[src/rtl/pow_pkg.sv]
// rtl/pow_pkg.sv - shared types and default widths for the exponentiation unit
package pow_pkg;

    typedef enum logic [1:0] {
        IDLE  = 2'd0,
        CHECK = 2'd1,
        MUL   = 2'd2
    } pow_state_t;

    localparam int POW_W_DEF  = 16;
    localparam int POW_NW_DEF = 8;

endpackage

[src/rtl/pow_seq_if.sv]
// rtl/pow_seq_if.sv - start/ready request and result bundle of pow_seq
interface pow_seq_if import pow_pkg::*; #(
    parameter int W  = POW_W_DEF,
    parameter int NW = POW_NW_DEF
) ();

    logic          start;
    logic          abort;
    logic [W-1:0]  inx;
    logic [NW-1:0] inn;
    logic          ready;
    logic          done;
    logic [W-1:0]  out;
    logic          ovf;

    modport master (
        output start, abort, inx, inn,
        input  ready, done, out, ovf
    );

    modport slave (
        input  start, abort, inx, inn,
        output ready, done, out, ovf
    );

endinterface

[src/rtl/mult_seq.sv]
// rtl/mult_seq.sv - radix-2 shift-add W x W -> 2W multiplier, W cycles per product
module mult_seq #(
    parameter int W = 16
) (
    input  logic           clk,
    input  logic           rst,
    input  logic           clr,
    input  logic           go,
    input  logic [W-1:0]   a,
    input  logic [W-1:0]   b,
    output logic [2*W-1:0] p,
    output logic           mdone
);

    localparam int CW = $clog2(W) + 1;

    logic [2*W-1:0] acc_q, acc_d;
    logic [2*W-1:0] mcand_q, mcand_d;
    logic [W-1:0]   mplier_q, mplier_d;
    logic [CW-1:0]  cnt_q, cnt_d;
    logic           busy_q, busy_d;

    // Bit 0 of b is folded in on the launch edge so the remaining W-1 bits
    // finish in time for mdone to coincide with a valid product.
    always_comb begin
        acc_d    = acc_q;
        mcand_d  = mcand_q;
        mplier_d = mplier_q;
        cnt_d    = cnt_q;
        busy_d   = busy_q;
        if (clr) begin
            acc_d    = '0;
            mcand_d  = '0;
            mplier_d = '0;
            cnt_d    = '0;
            busy_d   = 1'b0;
        end else if (go) begin
            acc_d    = b[0] ? {{W{1'b0}}, a} : '0;
            mcand_d  = {{(W-1){1'b0}}, a, 1'b0};
            mplier_d = b >> 1;
            cnt_d    = CW'(W - 1);
            busy_d   = 1'b1;
        end else if (busy_q) begin
            if (cnt_q == '0) begin
                busy_d = 1'b0;
            end else begin
                if (mplier_q[0]) begin
                    acc_d = acc_q + mcand_q;
                end
                mcand_d  = mcand_q << 1;
                mplier_d = mplier_q >> 1;
                cnt_d    = cnt_q - CW'(1);
            end
        end
    end

    always_ff @(posedge clk) begin
        if (rst) begin
            acc_q    <= '0;
            mcand_q  <= '0;
            mplier_q <= '0;
            cnt_q    <= '0;
            busy_q   <= 1'b0;
        end else begin
            acc_q    <= acc_d;
            mcand_q  <= mcand_d;
            mplier_q <= mplier_d;
            cnt_q    <= cnt_d;
            busy_q   <= busy_d;
        end
    end

    assign p     = acc_q;
    assign mdone = busy_q && (cnt_q == '0);

endmodule

[src/rtl/pow_seq.sv]
// rtl/pow_seq.sv - sequential square-and-multiply x**n mod 2^W with exact overflow flag
module pow_seq import pow_pkg::*; #(
    parameter int W  = POW_W_DEF,
    parameter int NW = POW_NW_DEF
) (
    input  logic      clk,
    input  logic      rst,
    pow_seq_if.slave  bus
);

    pow_state_t    state_q, state_d;
    logic [W-1:0]  a_q, a_d;
    logic [W-1:0]  x_q, x_d;
    logic [NW-1:0] n_q, n_d;
    logic          a_big_q, a_big_d;
    logic          x_big_q, x_big_d;
    logic [W-1:0]  out_q, out_d;
    logic          ovf_q, ovf_d;
    logic          done_q, done_d;
    logic          ready_q, ready_d;

    logic           m_go, m_clr;
    logic [W-1:0]   m_a;
    logic [2*W-1:0] m_p;
    logic           m_done;
    logic [W-1:0]   hi, lo;

    assign hi = m_p[2*W-1:W];
    assign lo = m_p[W-1:0];

    mult_seq #(.W(W)) u_mult (
        .clk   (clk),
        .rst   (rst),
        .clr   (m_clr),
        .go    (m_go),
        .a     (m_a),
        .b     (x_q),
        .p     (m_p),
        .mdone (m_done)
    );

    // Big flags track whether the true value of a / x has reached 2^W; since
    // a zero base keeps every product (and hi) zero, they stay exact.
    always_comb begin
        state_d = state_q;
        a_d     = a_q;
        x_d     = x_q;
        n_d     = n_q;
        a_big_d = a_big_q;
        x_big_d = x_big_q;
        out_d   = out_q;
        ovf_d   = ovf_q;
        done_d  = 1'b0;
        m_go    = 1'b0;
        m_clr   = 1'b0;
        m_a     = x_q;
        case (state_q)
            IDLE: begin
                if (bus.start) begin
                    a_d     = W'(1);
                    x_d     = bus.inx;
                    n_d     = bus.inn;
                    a_big_d = 1'b0;
                    x_big_d = 1'b0;
                    state_d = CHECK;
                end
            end
            CHECK: begin
                if (bus.abort) begin
                    m_clr   = 1'b1;
                    state_d = IDLE;
                end else if (n_q == '0) begin
                    out_d   = a_q;
                    ovf_d   = a_big_q;
                    done_d  = 1'b1;
                    state_d = IDLE;
                end else begin
                    m_go    = 1'b1;
                    m_a     = n_q[0] ? a_q : x_q;
                    state_d = MUL;
                end
            end
            MUL: begin
                if (bus.abort) begin
                    m_clr   = 1'b1;
                    state_d = IDLE;
                end else if (m_done) begin
                    if (n_q[0]) begin
                        a_d     = lo;
                        a_big_d = a_big_q | x_big_q | (hi != '0);
                        n_d     = n_q - NW'(1);
                    end else begin
                        x_d     = lo;
                        x_big_d = x_big_q | (hi != '0);
                        n_d     = n_q >> 1;
                    end
                    state_d = CHECK;
                end
            end
            default: state_d = IDLE;
        endcase
        ready_d = (state_d == IDLE);
    end

    always_ff @(posedge clk) begin
        if (rst) begin
            state_q <= IDLE;
            a_q     <= '0;
            x_q     <= '0;
            n_q     <= '0;
            a_big_q <= 1'b0;
            x_big_q <= 1'b0;
            out_q   <= '0;
            ovf_q   <= 1'b0;
            done_q  <= 1'b0;
            ready_q <= 1'b1;
        end else begin
            state_q <= state_d;
            a_q     <= a_d;
            x_q     <= x_d;
            n_q     <= n_d;
            a_big_q <= a_big_d;
            x_big_q <= x_big_d;
            out_q   <= out_d;
            ovf_q   <= ovf_d;
            done_q  <= done_d;
            ready_q <= ready_d;
        end
    end

    assign bus.ready = ready_q;
    assign bus.done  = done_q;
    assign bus.out   = out_q;
    assign bus.ovf   = ovf_q;

endmodule

[src/flat_wrapper.sv]
// flat-port wrapper written by rule: the top's interface ports become plain ports
module pow_seq_flat import pow_pkg::*;
#(
    parameter int W  = POW_W_DEF,
    parameter int NW = POW_NW_DEF
)
  (clk, rst, bus_start, bus_abort, bus_inx, bus_inn, bus_ready, bus_done, bus_out, bus_ovf);
  pow_seq_if #(.W(W), .NW(NW)) bus_i ();
  input  logic clk;
  input  logic rst;
  input wire logic [$bits(bus_i.start)-1:0] bus_start;
  input wire logic [$bits(bus_i.abort)-1:0] bus_abort;
  input wire logic [$bits(bus_i.inx)-1:0] bus_inx;
  input wire logic [$bits(bus_i.inn)-1:0] bus_inn;
  output wire logic [$bits(bus_i.ready)-1:0] bus_ready;
  output wire logic [$bits(bus_i.done)-1:0] bus_done;
  output wire logic [$bits(bus_i.out)-1:0] bus_out;
  output wire logic [$bits(bus_i.ovf)-1:0] bus_ovf;
  assign bus_i.start = bus_start;
  assign bus_i.abort = bus_abort;
  assign bus_i.inx = bus_inx;
  assign bus_i.inn = bus_inn;
  assign bus_ready = bus_i.ready;
  assign bus_done = bus_i.done;
  assign bus_out = bus_i.out;
  assign bus_ovf = bus_i.ovf;
  pow_seq #(.W(W), .NW(NW)) u_core (.clk(clk), .rst(rst), .bus(bus_i));
endmodule
[config.mk]
export PLATFORM = ihp-sg13g2
export DESIGN_NAME = pow_seq_flat
export DESIGN_NICKNAME = d
export VERILOG_FILES = /design/src/rtl/pow_pkg.sv /design/src/rtl/pow_seq_if.sv /design/src/rtl/mult_seq.sv /design/src/rtl/pow_seq.sv /design/src/flat_wrapper.sv
export SDC_FILE = /design/constraint.sdc
export NUM_CORES = 1
export LEC_CHECK = 0
export BUFFER_PORTS_ARGS = -buffer_cell sg13g2_buf_2
export CAP_MARGIN = 30
export CORE_MARGIN = 35
export CORE_UTILIZATION = 55
export DETAILED_ROUTE_END_ITERATION = 16
export GPL_ROUTABILITY_DRIVEN = 0
export PLACE_DENSITY = 0.83
export SLEW_MARGIN = 0
export SYNTH_ARGS = -nofsm -noshare
export SYNTH_HDL_FRONTEND = slang
export SYNTH_SLANG_ARGS = --single-unit
export TNS_END_PERCENT = 20
[constraint.sdc]
create_clock -name clk -period 1.8 [get_ports clk]
set_input_delay 0.18 -clock clk [delete_from_list [all_inputs] [get_ports clk]]
set_output_delay 0.18 -clock clk [all_outputs]
set_load 0.1 [all_outputs]
# Yosys cells after proc, flatten, opt, wreduce, memory -nomap -nowiden
# Index checks and enable logic that the tools add are counted.
[word_totals]
ff_bits = 147
memories = 0
latch_bits = 0
input_bits = 28
romBits = 0
ram_bits = 0
[classes]
n_bitwise = 6
n_mul = 0
n_div = 0
n_lt_le_gt_ge = 0
n_eq_ne = 8
muxes = 57
n_shift = 0
addsub = 3
reduce_logical = 20
[ops]
columns = ["op", "count"]
rows = [
  ["16-bit 2-to-1 mux", 13],
  ["32-bit 2-to-1 mux", 4],
  ["16-bit one-hot mux with 2 select lines", 2],
  ["17-bit 2-to-1 mux", 3],
  ["15-bit 2-to-1 mux", 3],
  ["32-bit adder", 1],
  ["8-bit 2-to-1 mux", 4],
  ["1-bit 2-to-1 mux", 16],
  ["8-bit one-hot mux with 2 select lines", 1],
  ["16-bit nonzero test", 1],
  ["4-bit 2-to-1 mux", 3],
  ["2-bit 2-to-1 mux", 5],
  ["5-bit AND reduction", 2],
  ["8-bit logical NOT", 1],
  ["8-bit by 1-bit subtractor with 8-bit output (second input constant)", 1],
  ["2-bit by 1-bit inequality test with 1-bit output (second input constant)", 3],
  ["2-bit inequality test (second input constant)", 3],
  ["2-bit one-hot mux with 3 select lines", 1],
  ["3-bit AND reduction", 2],
  ["2-bit nonzero test", 3],
  ["3-bit OR reduction", 2],
  ["5-bit logical NOT", 1],
  ["5-bit by 1-bit subtractor with 5-bit output (second input constant)", 1],
  ["2-bit logical NOT", 2],
  ["9 further kinds", 16],
]

# Longest topological paths before layout
# Gate-level depths: netlist of the first run.
[logic_depth]
word_depth = 6
mapped_depth = 13
ltp_nobuf = 11

# By module
# A second synthesis of the first run with hierarchy kept.
[unflattened]
hier_cells = 1101
hier_area_um2 = 16308.7
[modules_own_cells]
columns = ["mod", "n_inst", "cells_per_inst", "area_per_inst_um2"]
rows = [
  ["mult_seq", 1, 740, 10005.5],
  ["pow_seq", 1, 361, 6303.2],
]

# Worst setup path after synthesis of the first run
# OpenSTA, ideal clock, no wires.
[synth_timing]
path_type = "reg2reg"
from = "register u_core.u_mult.acc_q[1] (netlist: u_core.u_mult.p[1])"
to = "register u_core.u_mult.acc_q[31] (netlist: u_core.u_mult.p[31])"
slack_ns = -0.045
path_buffers = 1
period_less_slack_ns = 1.845
setup_time_ns = 0.122
t_required_ns = 1.678
t_arrival_ns = 1.723
stages_incl_launch_ff = 13
path_cell_list = "dfrbpq_1 > a22oi_1 > o21ai_1 > a221oi_1 > a21o_1 > a221oi_1 > buf_4 > o21ai_1 > a221oi_1 > a221oi_1 > or3_1 > a21oi_2 > mux2_1"
[synth_via]
elab_chain_len = 5
[synth_lines]
columns = ["item", "line_no", "text"]
rows = [
  ["start, declared", "mult_seq.sv:17", "logic [2*W-1:0] acc_q, acc_d;"],
  ["start signal, assigned", "mult_seq.sv:59", "acc_q <= '0;"],
  ["start signal, assigned", "mult_seq.sv:65", "acc_q <= acc_d;"],
  ["32-bit adder", "mult_seq.sv:48", "acc_d = acc_q + mcand_q;"],
  ["32-bit 2-to-1 mux", "mult_seq.sv:47", "if (mplier_q[0]) begin"],
  ["32-bit 2-to-1 mux", "mult_seq.sv:44", "if (cnt_q == '0) begin"],
  ["32-bit 2-to-1 mux", "mult_seq.sv:43", "end else if (busy_q) begin"],
  ["32-bit 2-to-1 mux", "mult_seq.sv:37", "end else if (go) begin"],
]
# Every way passes these cells. The select of a mux whose other input is x is not followed.
# A chain may end at the register's enable or synchronous reset.

# Worst setup path after layout of the first run
[layout_timing]
from = "register u_core.u_mult.acc_q[15] (netlist: u_core.u_mult.p[15])"
to = "register u_core.u_mult.acc_q[25] (netlist: u_core.u_mult.p[25])"
# The elaborated chain is that of the path after synthesis.

==> results of run 1 <==
kinds of logic (layout without fill, tap and decap cells):
group	after synthesis	after routing	synth area share [%]
and+or+nand+nor	479	479	24.7
muxes	19	19	2.18
xor gates and xnor gates	42	42	3.86
other	1	147	0.0459
DFF	147	147	45.6
AOI/OAI and AO/OA	269	269	17.2
buffers and inverters	134	330	6.47
repair_timing:
| item | 4_1_cts | 5_1_grt |
|---|---|---|
| setup buffers | 9 | 13 |
| endpoints found under the hold margin | 3 | 0 |
| resized for setup | 10 | 20 |
| pin swaps | 12 | 15 |
| setup endpoints to repair | 15 | 25 |
| hold buffers | 2 | 0 |
worst max-delay path: stages, from the launching register on:
cell      delay, ps
dfrbpq_1        200
or2_1           120
a221oi_1        140
o21ai_1         150
nor3_1          180
a221oi_1        110
buf_2           120
buf_8            90
buf_1            70
a21oi_2         110
buf_8           110
a21o_1          110
nand3_1         110
xnor2_1         130
or3_1           140
a21oi_1          70
area by class of cell:
class | instances | area [sq um] | area share, %
inverters | 24 | 131 | 0.664
clock buffers | 49 | 1500 | 7.65
clock inverters | 13 | 70.8 | 0.360
flip-flops and latches | 147 | 7210 | 36.7
tie cells | 147 | 1070 | 5.42
repair buffers | 244 | 2010 | 10.2
multi-input cells | 809 | 7670 | 39.0
path summary, 6_finish.rpt:
path / startpoint / to / slack (ps)
setup / recovery: u_core.u_mult.p[15] / u_core.u_mult.p[25] / -300
setup reg to reg: u_core.u_mult.p[15] / u_core.u_mult.p[25] / -300
hold / removal: bus_inn[3] / u_core.n_q[3] / 50
hold reg to reg: u_core.bus.out[9] / u_core.bus.out[9] / 300
per-layer routing:
layer | global-route usage (%) | routed length (um) | vias to the layer above | part of all wire (%)
Metal4 | 0.252 | 2380 | 5 | 6.9
Metal3 | 11.2 | 13800 | 440 | 40
Metal5 | 0 | 41 | - | 0.12
Metal1 | - | - | 4342 | -
Metal2 | 20.9 | 18400 | 3972 | 53
power breakdown:
group          internal [mW]  total [mW]  switching [mW]
Combinational          0.149       0.433           0.284
Clock                   2.66        3.85            1.19
Sequential              4.51        4.55          0.0386
placed cells by master (no fill, tap or decap), types with 5 or more instances in the layout:
cell,instances
and3_1,7
and2_1,22
dfrbpq_1,143
nor2b_1,8
xnor2_1,26
nor3_1,37
nand2_1,185
or3_1,8
mux2_1,19
buf_4,5
inv_1,37
nand4_1,8
a21oi_2,8
buf_8,37
nand2b_1,10
xor2_1,16
a221oi_1,28
a21o_1,15
nor2_1,125
tiehi,147
nand3b_1,10
nor4_1,6
buf_1,166
a22oi_1,27
buf_16,16
nand3_1,14
o21ai_1,43
buf_2,67
a21oi_1,148
or2_1,27
flip-flops by register name, summed over array words and instances, names as in the netlist:
| name | count |
|---|---|
| u_core.bus.ready | 1 |
| u_core.x_big_q | 1 |
| u_core.state_q | 2 |
| u_core.bus.done | 1 |
| u_core.bus.out | 16 |
| u_core.a_q | 16 |
| u_core.u_mult.busy_q | 1 |
| u_core.n_q | 8 |
| u_core.bus.ovf | 1 |
| u_core.x_q | 16 |
| u_core.u_mult.p | 32 |
| u_core.u_mult.cnt_q | 5 |
| u_core.u_mult.mplier_q | 15 |
| u_core.a_big_q | 1 |
| u_core.u_mult.mcand_q | 31 |
cells in the mapped netlist, types with 5 or more instances:
cell type and instances:
a21oi_1 153, nor3_1 41, and2_1 22, inv_1 24, nand3b_1 10, dfrbpq_1 147, a22oi_1 27, nand4_1 8
or3_1 8, or2_1 27, a21o_1 15, buf_1 101, nand2_1 185, buf_8 5, xor2_1 16, nand2b_1 10
nor2_1 127, mux2_1 19, xnor2_1 26, o21ai_1 43, nand3_1 14, and3_1 7, nor2b_1 8, a221oi_1 28
nor4_1 9
per-stage QoR:
stage | TNS, ps | hold WS, ps | util (%) | setup slack [ps] | cells
after global routing | -5130 | 18.3 | 69.8 | -380 | 1433
after floorplan | -44.7 | 264 | - | -44.7 | 1237
after global placement | -168 | 287 | 62.9 | -58.9 | 1347
after CTS | -769 | 23.8 | 69.1 | -121 | 1420
final | -2870 | 53.3 | 69.8 | -298 | 1433
after detailed placement | -1050 | 293 | 62.9 | -164 | 1347
==> metrics.cfg, run 1 <==
[status]
status=complete, but fails checks
failed_checks=max-fanout violations, negative setup slack

[floorplan]
boundaryPins=47
start_util_pct=56.1
die-area_sq_um=57400
die_h_um=240
rows=44
tap-cell-count=0
die_w_um=240
core-area_sq_um=28200

[routing]
drtIter0Drc=681
vias=8759
ant_nets=0
drt_wl_total_um=34600
vias_per_cell=6.11
first_pass_iters=5
drc=0
wire_per_inst_um=24.2

[synthesis]
ys_seq_elements=147
syn_inst=1091
postSynthAreaPerCell_sq_um=14.5
synthTopCellsByArea=dfrbpq_1, a21oi_1, nand2_1
synth_area_sq_um=15800
yosysSeqAreaShare_pct=45.6
yosysWarnings=1
post_synth_num_cell_types=31
synth_top_area_share_pct=45.6
synth_flop_cell=dfrbpq_1
yosys.area.top_type=dfrbpq_1

[timing]
setup_ws_ps=-298
fanout_violations=1
slew_viol_final=0
fmax_mhz=477
final.min_clock_period_ps=2100
worstMarginPinSlew_ps=338
slew_headroom_pct=86.5
fin_skew_ps=6.60
finalCritPeriodShare_pct=117
hold_viol=0
rsz0062_at_grt=yes
setup_viol=18

[cells_and_area]
drive_gt1_share_pct=10.3
antenna_cells=0
design_area_sq_um=19700
num-fill-cells=1318
area_delta_synth_final_pct=24.4
finalNetCount=1450

[setup_path]
start_kind=flip-flop
worstPathArrival_ps=2340
path_max_fanout=7
crit_path_end_kind=flip-flop
required_ps=2050
crit_type=flip-flop to flip-flop
rr_worst_depth=15

[clock_network]
tritoncts=built
numCtsBuffers=49
clock-sinks=147
clk_latency_ps=380
clkTransAtPathRegs_ps=30
cts_max_path_buffers=3
root_buffer=buf_8
h-tree-depth=5

[grt]
antenna_found_initial=0
grt_max_degree=17
grt_pass1_vias=8116
grt_overflow=0
grtUsageTotal_pct=7.84
grt_pass1_wl_um=53600

[worst_hold_path]
hold_path_class=primary input to flip-flop
whs_path_depth=3

[placement]
port_buffers=46
hpwl_um=25700
place_area_sq_um=17700

[power_and_ir_drop]
p_per_area_nw_per_um2=449
p_leak_nw=649
peakVddDrop_v=0.0189
power_mw=8.84

[job]
maxCapViolCount=0

Note: power is estimated with default switching activity, not from simulation.
==> inputs of run 2 (changes only) <==
ABC_AREA = 1   (was not set)
==> metrics.cfg, run 2 <==
[setup_path]
max_stage_delay_ps=210  ; was 200 ps
crit_top_cell=nand2_2
worstPathArrival_ps=3090  ; was 2340 ps
crit_start=u_core.u_mult.p[2]  ; was u_core.u_mult.p[15]
path_max_fanout=4  ; was 7
slowest_stage=dfrbpq_2  ; was dfrbpq_1
start_kind=flip-flop  ; unchanged
rr_worst_depth=34  ; was 15
required_ps=2040  ; was 2050 ps
endpoint=u_core.u_mult.p[30]  ; was u_core.u_mult.p[25]
rr_startpoint=u_core.u_mult.p[2]  ; was u_core.u_mult.p[15]
crit_path_end_kind=flip-flop  ; unchanged
r2r-end=u_core.u_mult.p[30]  ; was u_core.u_mult.p[25]
r2r_setup_slack_ps=-1050  ; was -300 ps
crit_type=flip-flop to flip-flop  ; unchanged

[timing]
fanout_violations=1  ; unchanged
setup_ws_ps=-1050  ; was -298 ps
hold_viol=0  ; unchanged
fmax_mhz=350  ; was 477 MHz
tns_ps=-14840  ; was -2870 ps
final.min_clock_period_ps=2850  ; was 2100 ps
slew_headroom_pct=88.3  ; was 86.5%
fin_skew_ps=6.62  ; was 6.60 ps
worstMarginPinSlew_ps=294  ; was 338 ps
setup_viol=21  ; was 18
rsz0062_at_grt=yes  ; unchanged
slew_viol_final=0  ; unchanged
finalCritPeriodShare_pct=159  ; was 117%

[clock_network]
numCtsBuffers=49  ; unchanged
clock-sinks=147  ; unchanged
h-tree-depth=5  ; unchanged
root_buffer=buf_8  ; unchanged
clk_latency_ps=370  ; was 380 ps
tritoncts=built  ; unchanged
cts_max_path_buffers=3  ; unchanged
clkTransAtPathRegs_ps=30  ; about the same

[cells_and_area]
final_common_cell=buf_1  ; was nand2_1
finalNetCount=1550  ; was 1,450
drive_gt1_share_pct=13.9  ; was 10.3%
area_delta_synth_final_pct=30.6  ; was 24.4%
fin_util_pct=73.4  ; was 69.8%
antenna_cells=0  ; unchanged
num-fill-cells=1133  ; was 1,318
most-common-layout-cells=buf_1, a21oi_1, nand2_1  ; was nand2_1, buf_1, a21oi_1
largest_reg_flops=32  ; unchanged

[synthesis]
yosysWarnings=1  ; unchanged
yosys.area.top_type=dfrbpq_1  ; unchanged
yosysSeqAreaShare_pct=47.6  ; was 45.6%
postSynthAreaPerCell_sq_um=13.9  ; was 14.5 sq um
ys_seq_elements=147  ; unchanged
syn_inst=1087  ; was 1,091
synth_area_sq_um=15100  ; was 15,800 sq um
post_synth_num_cell_types=35  ; was 31
netlist_top_cells_count=a21oi_1, nand2_1, dfrbpq_1  ; was nand2_1, a21oi_1, dfrbpq_1
synth_top_area_share_pct=47.6  ; was 45.6%
yosysMostFrequentCell=a21oi_1  ; was nand2_1
synth_flop_cell=dfrbpq_1  ; unchanged
synthTopCellsByArea=dfrbpq_1, a21oi_1, nand2_1  ; unchanged

[status]
status=complete, but fails checks  ; unchanged
failed_checks=max-fanout violations, negative setup slack  ; unchanged

[routing]
drtIter0Drc=600  ; was 681
ant_nets=0  ; unchanged
drc=0  ; unchanged
first_pass_iters=5  ; unchanged
vias=9072  ; was 8,759
drt_wl_total_um=37600  ; was 34,600 um
wire_per_inst_um=24.5  ; was 24.2 um
vias_per_cell=5.92  ; was 6.11

[worst_hold_path]
hold_path_class=primary input to flip-flop  ; unchanged

[grt]
grt_overflow=0  ; unchanged
grt_pass1_wl_um=58300  ; was 53,600 um
grtUsageTotal_pct=9.02  ; was 7.84%
grt_pass1_vias=8795  ; was 8,116
antenna_found_initial=0  ; unchanged
grt_max_degree=17  ; unchanged

[floorplan]
die_h_um=236  ; was 240 um
tap-cell-count=0  ; unchanged
die-area_sq_um=55600  ; was 57,400 sq um
die_w_um=236  ; was 240 um
start_util_pct=56.2  ; was 56.1%
rows=43  ; was 44
boundaryPins=47  ; unchanged
core-area_sq_um=26900  ; was 28,200 sq um

[placement]
port_buffers=46  ; unchanged
hpwl_um=24700  ; was 25,700 um
place_ws_ps=-685  ; was -164 ps

[job]
maxCapViolCount=0  ; unchanged

[power_and_ir_drop]
p_per_area_nw_per_um2=458  ; was 449 nW/um^2
peakVddDrop_v=0.00775  ; was 0.0189 V
power_mw=9.05  ; was 8.84 mW
p_leak_nw=594  ; was 649 nW

-- run 2: cell count changes after synthesis, moves of 23 or more --
cell and change:
nand2_2 +37, o21ai_1 +66, nor3_1 -35, inv_1 +95, or2_1 -25, buf_1 -49
nand3_1 +23
-- run 2: what timing repair did --
item / in CTS / in global routing
pin swaps: 9 / 16
setup buffers: 108 / 33
resized for setup: 5 / 46
endpoints found under the setup margin: 19 / 77
hold buffers: 2 / 0
hold endpoints to repair: 4 / 0
cloned: 0 / 0
-- run 2: layer usage --
layer	global-route usage, %	wire length, um
Metal2	23.2	18600
Metal3	12.3	14600
Metal4	1.97	4310
Metal5	0	52
-- run 2: worst min path at each step --
stage,start,end,slack (ps),cells after the start
CTS,bus_inx[2],u_core.x_q[2],4,3
finish,bus_inx[6],u_core.x_q[6],30,3
global placement,u_core.bus.out[3],u_core.bus.out[3],270,2
global route,bus_inx[2],u_core.x_q[2],5,3
detailed placement,u_core.bus.out[3],u_core.bus.out[3],280,2
floorplan,u_core.a_big_q,u_core.a_big_q,260,2
-- run 2: final cells by class --
cell class,count,area [sq um],share of cell area [%]
clock buffers,49,1500,7.61
clock inverters,13,70.8,0.358
inverters,135,802,4.06
multi-input cells,746,6730,34.1
flip-flops and latches,147,7210,36.5
tie cells,147,1070,5.40
repair buffers,296,2380,12.1
-- run 2: worst max-delay path: cells and delay by family (launching register included) --
family | cells | cell delay (ps)
flops | 1 | 210
buf+inv | 2 | 180
compound gates | 2 | 180
simple gates | 30 | 2160
-- run 2: logic make-up (layout without fill, tap and decap cells) --
kind of cell	after synthesis	after routing	share of synthesized area (%)
compound gates	319	319	19.8
mux	1	1	0.120
other cells	1	147	0.0479
buf+inv	193	493	8.56
flops	147	147	47.6
xor+xnor	17	17	1.63
simple gates	409	409	22.3
-- run 2: report_power, final --
part	switching (mW)	internal (mW)	total (mW)
Combinational	0.386	0.169	0.556
Clock	1.20	2.65	3.85
Sequential	0.0644	4.58	4.64
-- run 2: per-stage QoR --
step / hold WS [ps] / cell area (sq um) / cells
2_1_floorplan: 263 / 16200 / 1233
6_report: 26.0 / 19800 / 1533
5_1_grt: 5.41 / 19800 / 1533
3_3_place_gp: 274 / 17400 / 1390
4_1_cts: 4.42 / 19800 / 1562
3_5_place_dp: 278 / 17400 / 1390
==> inputs of run 3 (changes only) <==
GPL_TIMING_DRIVEN = 0   (was not set)
REMOVE_ABC_BUFFERS = 1   (was not set)
==> metrics.cfg, run 3 (synthesized netlist as in run 2, its figures left out) <==
[worst_hold_path]
hold_path_class=primary input to flip-flop  ; unchanged
whs_path_depth=3  ; unchanged
hp-start=bus_inx[4]  ; was bus_inx[6]
min_to=u_core.x_q[4]  ; was u_core.x_q[6]

[setup_path]
rr_startpoint=u_core.u_mult.mcand_q[1]  ; was u_core.u_mult.p[2]
crit_type=flip-flop to flip-flop  ; unchanged
max_stage_delay_ps=210  ; about the same
r2r-end=u_core.u_mult.p[30]  ; unchanged
path_max_fanout=3  ; was 4
worstPathArrival_ps=3120  ; was 3090 ps
rr_worst_depth=34  ; unchanged
crit_top_cell=nand2_2  ; unchanged
start_kind=flip-flop  ; unchanged
required_ps=2040  ; about the same
crit_path_end_kind=flip-flop  ; unchanged
r2r_setup_slack_ps=-1080  ; was -1050 ps
slowest_stage=dfrbpq_2  ; unchanged

[timing]
worstMarginPinSlew_ps=408  ; was 294 ps
setup_viol=26  ; was 21
finalCritPeriodShare_pct=160  ; was 159%
final.min_clock_period_ps=2880  ; was 2850 ps
slew_headroom_pct=83.7  ; was 88.3%
hold_viol=0  ; unchanged
slew_viol_final=0  ; unchanged
rsz0062_at_grt=yes  ; unchanged
fin_skew_ps=11.7  ; was 6.62 ps
fmax_mhz=348  ; was 350 MHz
tns_ps=-14700  ; was -14,840 ps
fanout_violations=1  ; unchanged
setup_ws_ps=-1080  ; was -1050 ps

[placement]
port_buffers=46  ; unchanged
hpwl_um=25500  ; was 24,700 um
place_ws_ps=-1160  ; was -685 ps
dp_cells=1314  ; was 1,390

[clock_network]
h-tree-depth=5  ; unchanged
cts_max_path_buffers=3  ; unchanged
clkTransAtPathRegs_ps=30  ; about the same
tritoncts=built  ; unchanged
numCtsBuffers=49  ; unchanged
root_buffer=buf_8  ; unchanged
clock-sinks=147  ; unchanged
clk_latency_ps=380  ; was 370 ps

[power_and_ir_drop]
p_per_area_nw_per_um2=459  ; was 458 nW/um^2
p_leak_nw=601  ; was 594 nW
p_int_mw=7.45  ; was 7.40 mW
pwr-share-comb_pct=7.3  ; was 6.1%
peakVddDrop_v=0.0141  ; was 0.00775 V
pwr-share-seq_pct=50.4  ; was 51.3%
p_clk_share_pct=42.4  ; was 42.6%
swShare_pct=19.1  ; was 18.2%
netSwitchingPower_mw=1.76  ; was 1.65 mW

[floorplan]
boundaryPins=47  ; unchanged
die_w_um=236  ; unchanged
start_util_pct=56.2  ; unchanged
core-area_sq_um=26900  ; unchanged
die_h_um=236  ; unchanged
tap-cell-count=0  ; unchanged
rows=43  ; unchanged
die-area_sq_um=55600  ; unchanged

[grt]
grt_overflow=0  ; unchanged
grt_pass1_wl_um=66400  ; was 58,300 um
grt_max_degree=17  ; unchanged
grtUsageTotal_pct=10.3  ; was 9.02%
grt_pass1_vias=9454  ; was 8,795
antenna_found_initial=0  ; unchanged

[routing]
drt_wl_total_um=44600  ; was 37,600 um
vias_per_cell=6.56  ; was 5.92
wire_per_inst_um=29.6  ; was 24.5 um
vias=9902  ; was 9,072
wl_metal2_um=19800  ; was 18,600 um
drtIter0Drc=819  ; was 600
first_pass_iters=5  ; unchanged
ant_nets=0  ; unchanged
wl_metal4_um=7390  ; was 4310 um
dr_wl_metal3_um=17300  ; was 14,600 um
drc=0  ; unchanged

[cells_and_area]
most-common-layout-cells=a21oi_1, buf_1, nand2_1  ; was buf_1, a21oi_1, nand2_1
fin_cells=1510  ; was 1,533
antenna_cells=0  ; unchanged
fin_util_pct=74.5  ; was 73.4%
final_common_cell=a21oi_1  ; was buf_1
largest_reg_flops=32  ; unchanged
drive_gt1_share_pct=17.2  ; was 13.9%
area_delta_synth_final_pct=32.5  ; was 30.6%
finalNetCount=1527  ; was 1,550

[status]
failed_checks=max-fanout violations, negative setup slack  ; unchanged
status=complete, but fails checks  ; unchanged

[job]
maxCapViolCount=0  ; unchanged

-- run 3: cell count changes in the layout (fill, tap and decap cells not counted), sizes merged --
cell	delta
buf	-25
dlygate4sd3	+2
-- run 3: per-stage QoR --
stage | instance area [sq um] | hold WS (ps) | power [mW]
2_1_floorplan | 15700 | 236 | 4.97
3_3_place_gp | 16100 | 275 | 5.12
3_5_place_dp | 16800 | 279 | 5.18
4_1_cts | 20200 | 2.19 | 9.06
5_1_grt | 20100 | 2.88 | 9.41
6_report | 20100 | 19.1 | 9.21
-- run 3: timing repair --
| action | 4_1_cts | 5_1_grt |
|---|---|---|
| pin swaps | 20 | 25 |
| hold buffers | 2 | 2 |
| setup buffers | 236 | 42 |
| gates resized for setup | 95 | 60 |
| gates cloned | 0 | 0 |
| setup endpoints to repair | 124 | 91 |
| hold endpoints to repair | 4 | 2 |
-- run 3: per-layer routing --
layer   global-route usage, %  share of wire [%]  vias up
Metal5                      0               0.35        -
Metal4                   2.13                 17       42
Metal3                   14.3                 39     1004
Metal2                   26.4                 44     4493
Metal1                      -                  -     4363
-- run 3: layout make-up --
cell class | count | area [sq um]
timing repair buffer | 273 | 2590
tie | 147 | 1070
inverter | 135 | 833
clock inverter | 13 | 70.8
clock buffer | 49 | 1500
fill | 1032 | 6860
sequential | 147 | 7210
multi-input combinational | 746 | 6780
-- run 3: worst max path at each step --
stage                     depth (start not counted)                   to                     start
after floorplan                                  10  u_core.u_mult.p[27]         u_core.state_q[1]
after global placement                           10  u_core.u_mult.p[27]         u_core.state_q[1]
after detailed placement                         18  u_core.u_mult.p[20]             u_core.n_q[2]
after CTS                                        32  u_core.u_mult.p[30]        u_core.u_mult.p[1]
after global routing                             34  u_core.u_mult.p[30]  u_core.u_mult.mcand_q[1]
final                                            34  u_core.u_mult.p[30]  u_core.u_mult.mcand_q[1]
-- run 3: critical path, delay by kind of cell, from the launching register on --
family	cells	cell delay, ps
and+or+nand+nor	30	2140
AOI/OAI and AO/OA	2	210
buffers and inverters	2	210
DFF	1	210
-- run 3: power groups by stage --
stage               Sequential, mW  Combinational, mW  Clock [mW]
finish                        4.64              0.669        3.90
global route                  4.64              0.713        4.05
CTS                           4.63              0.584        3.84
detailed placement            4.67              0.512           0
global placement              4.67              0.452           0
floorplan                     4.70              0.276           0
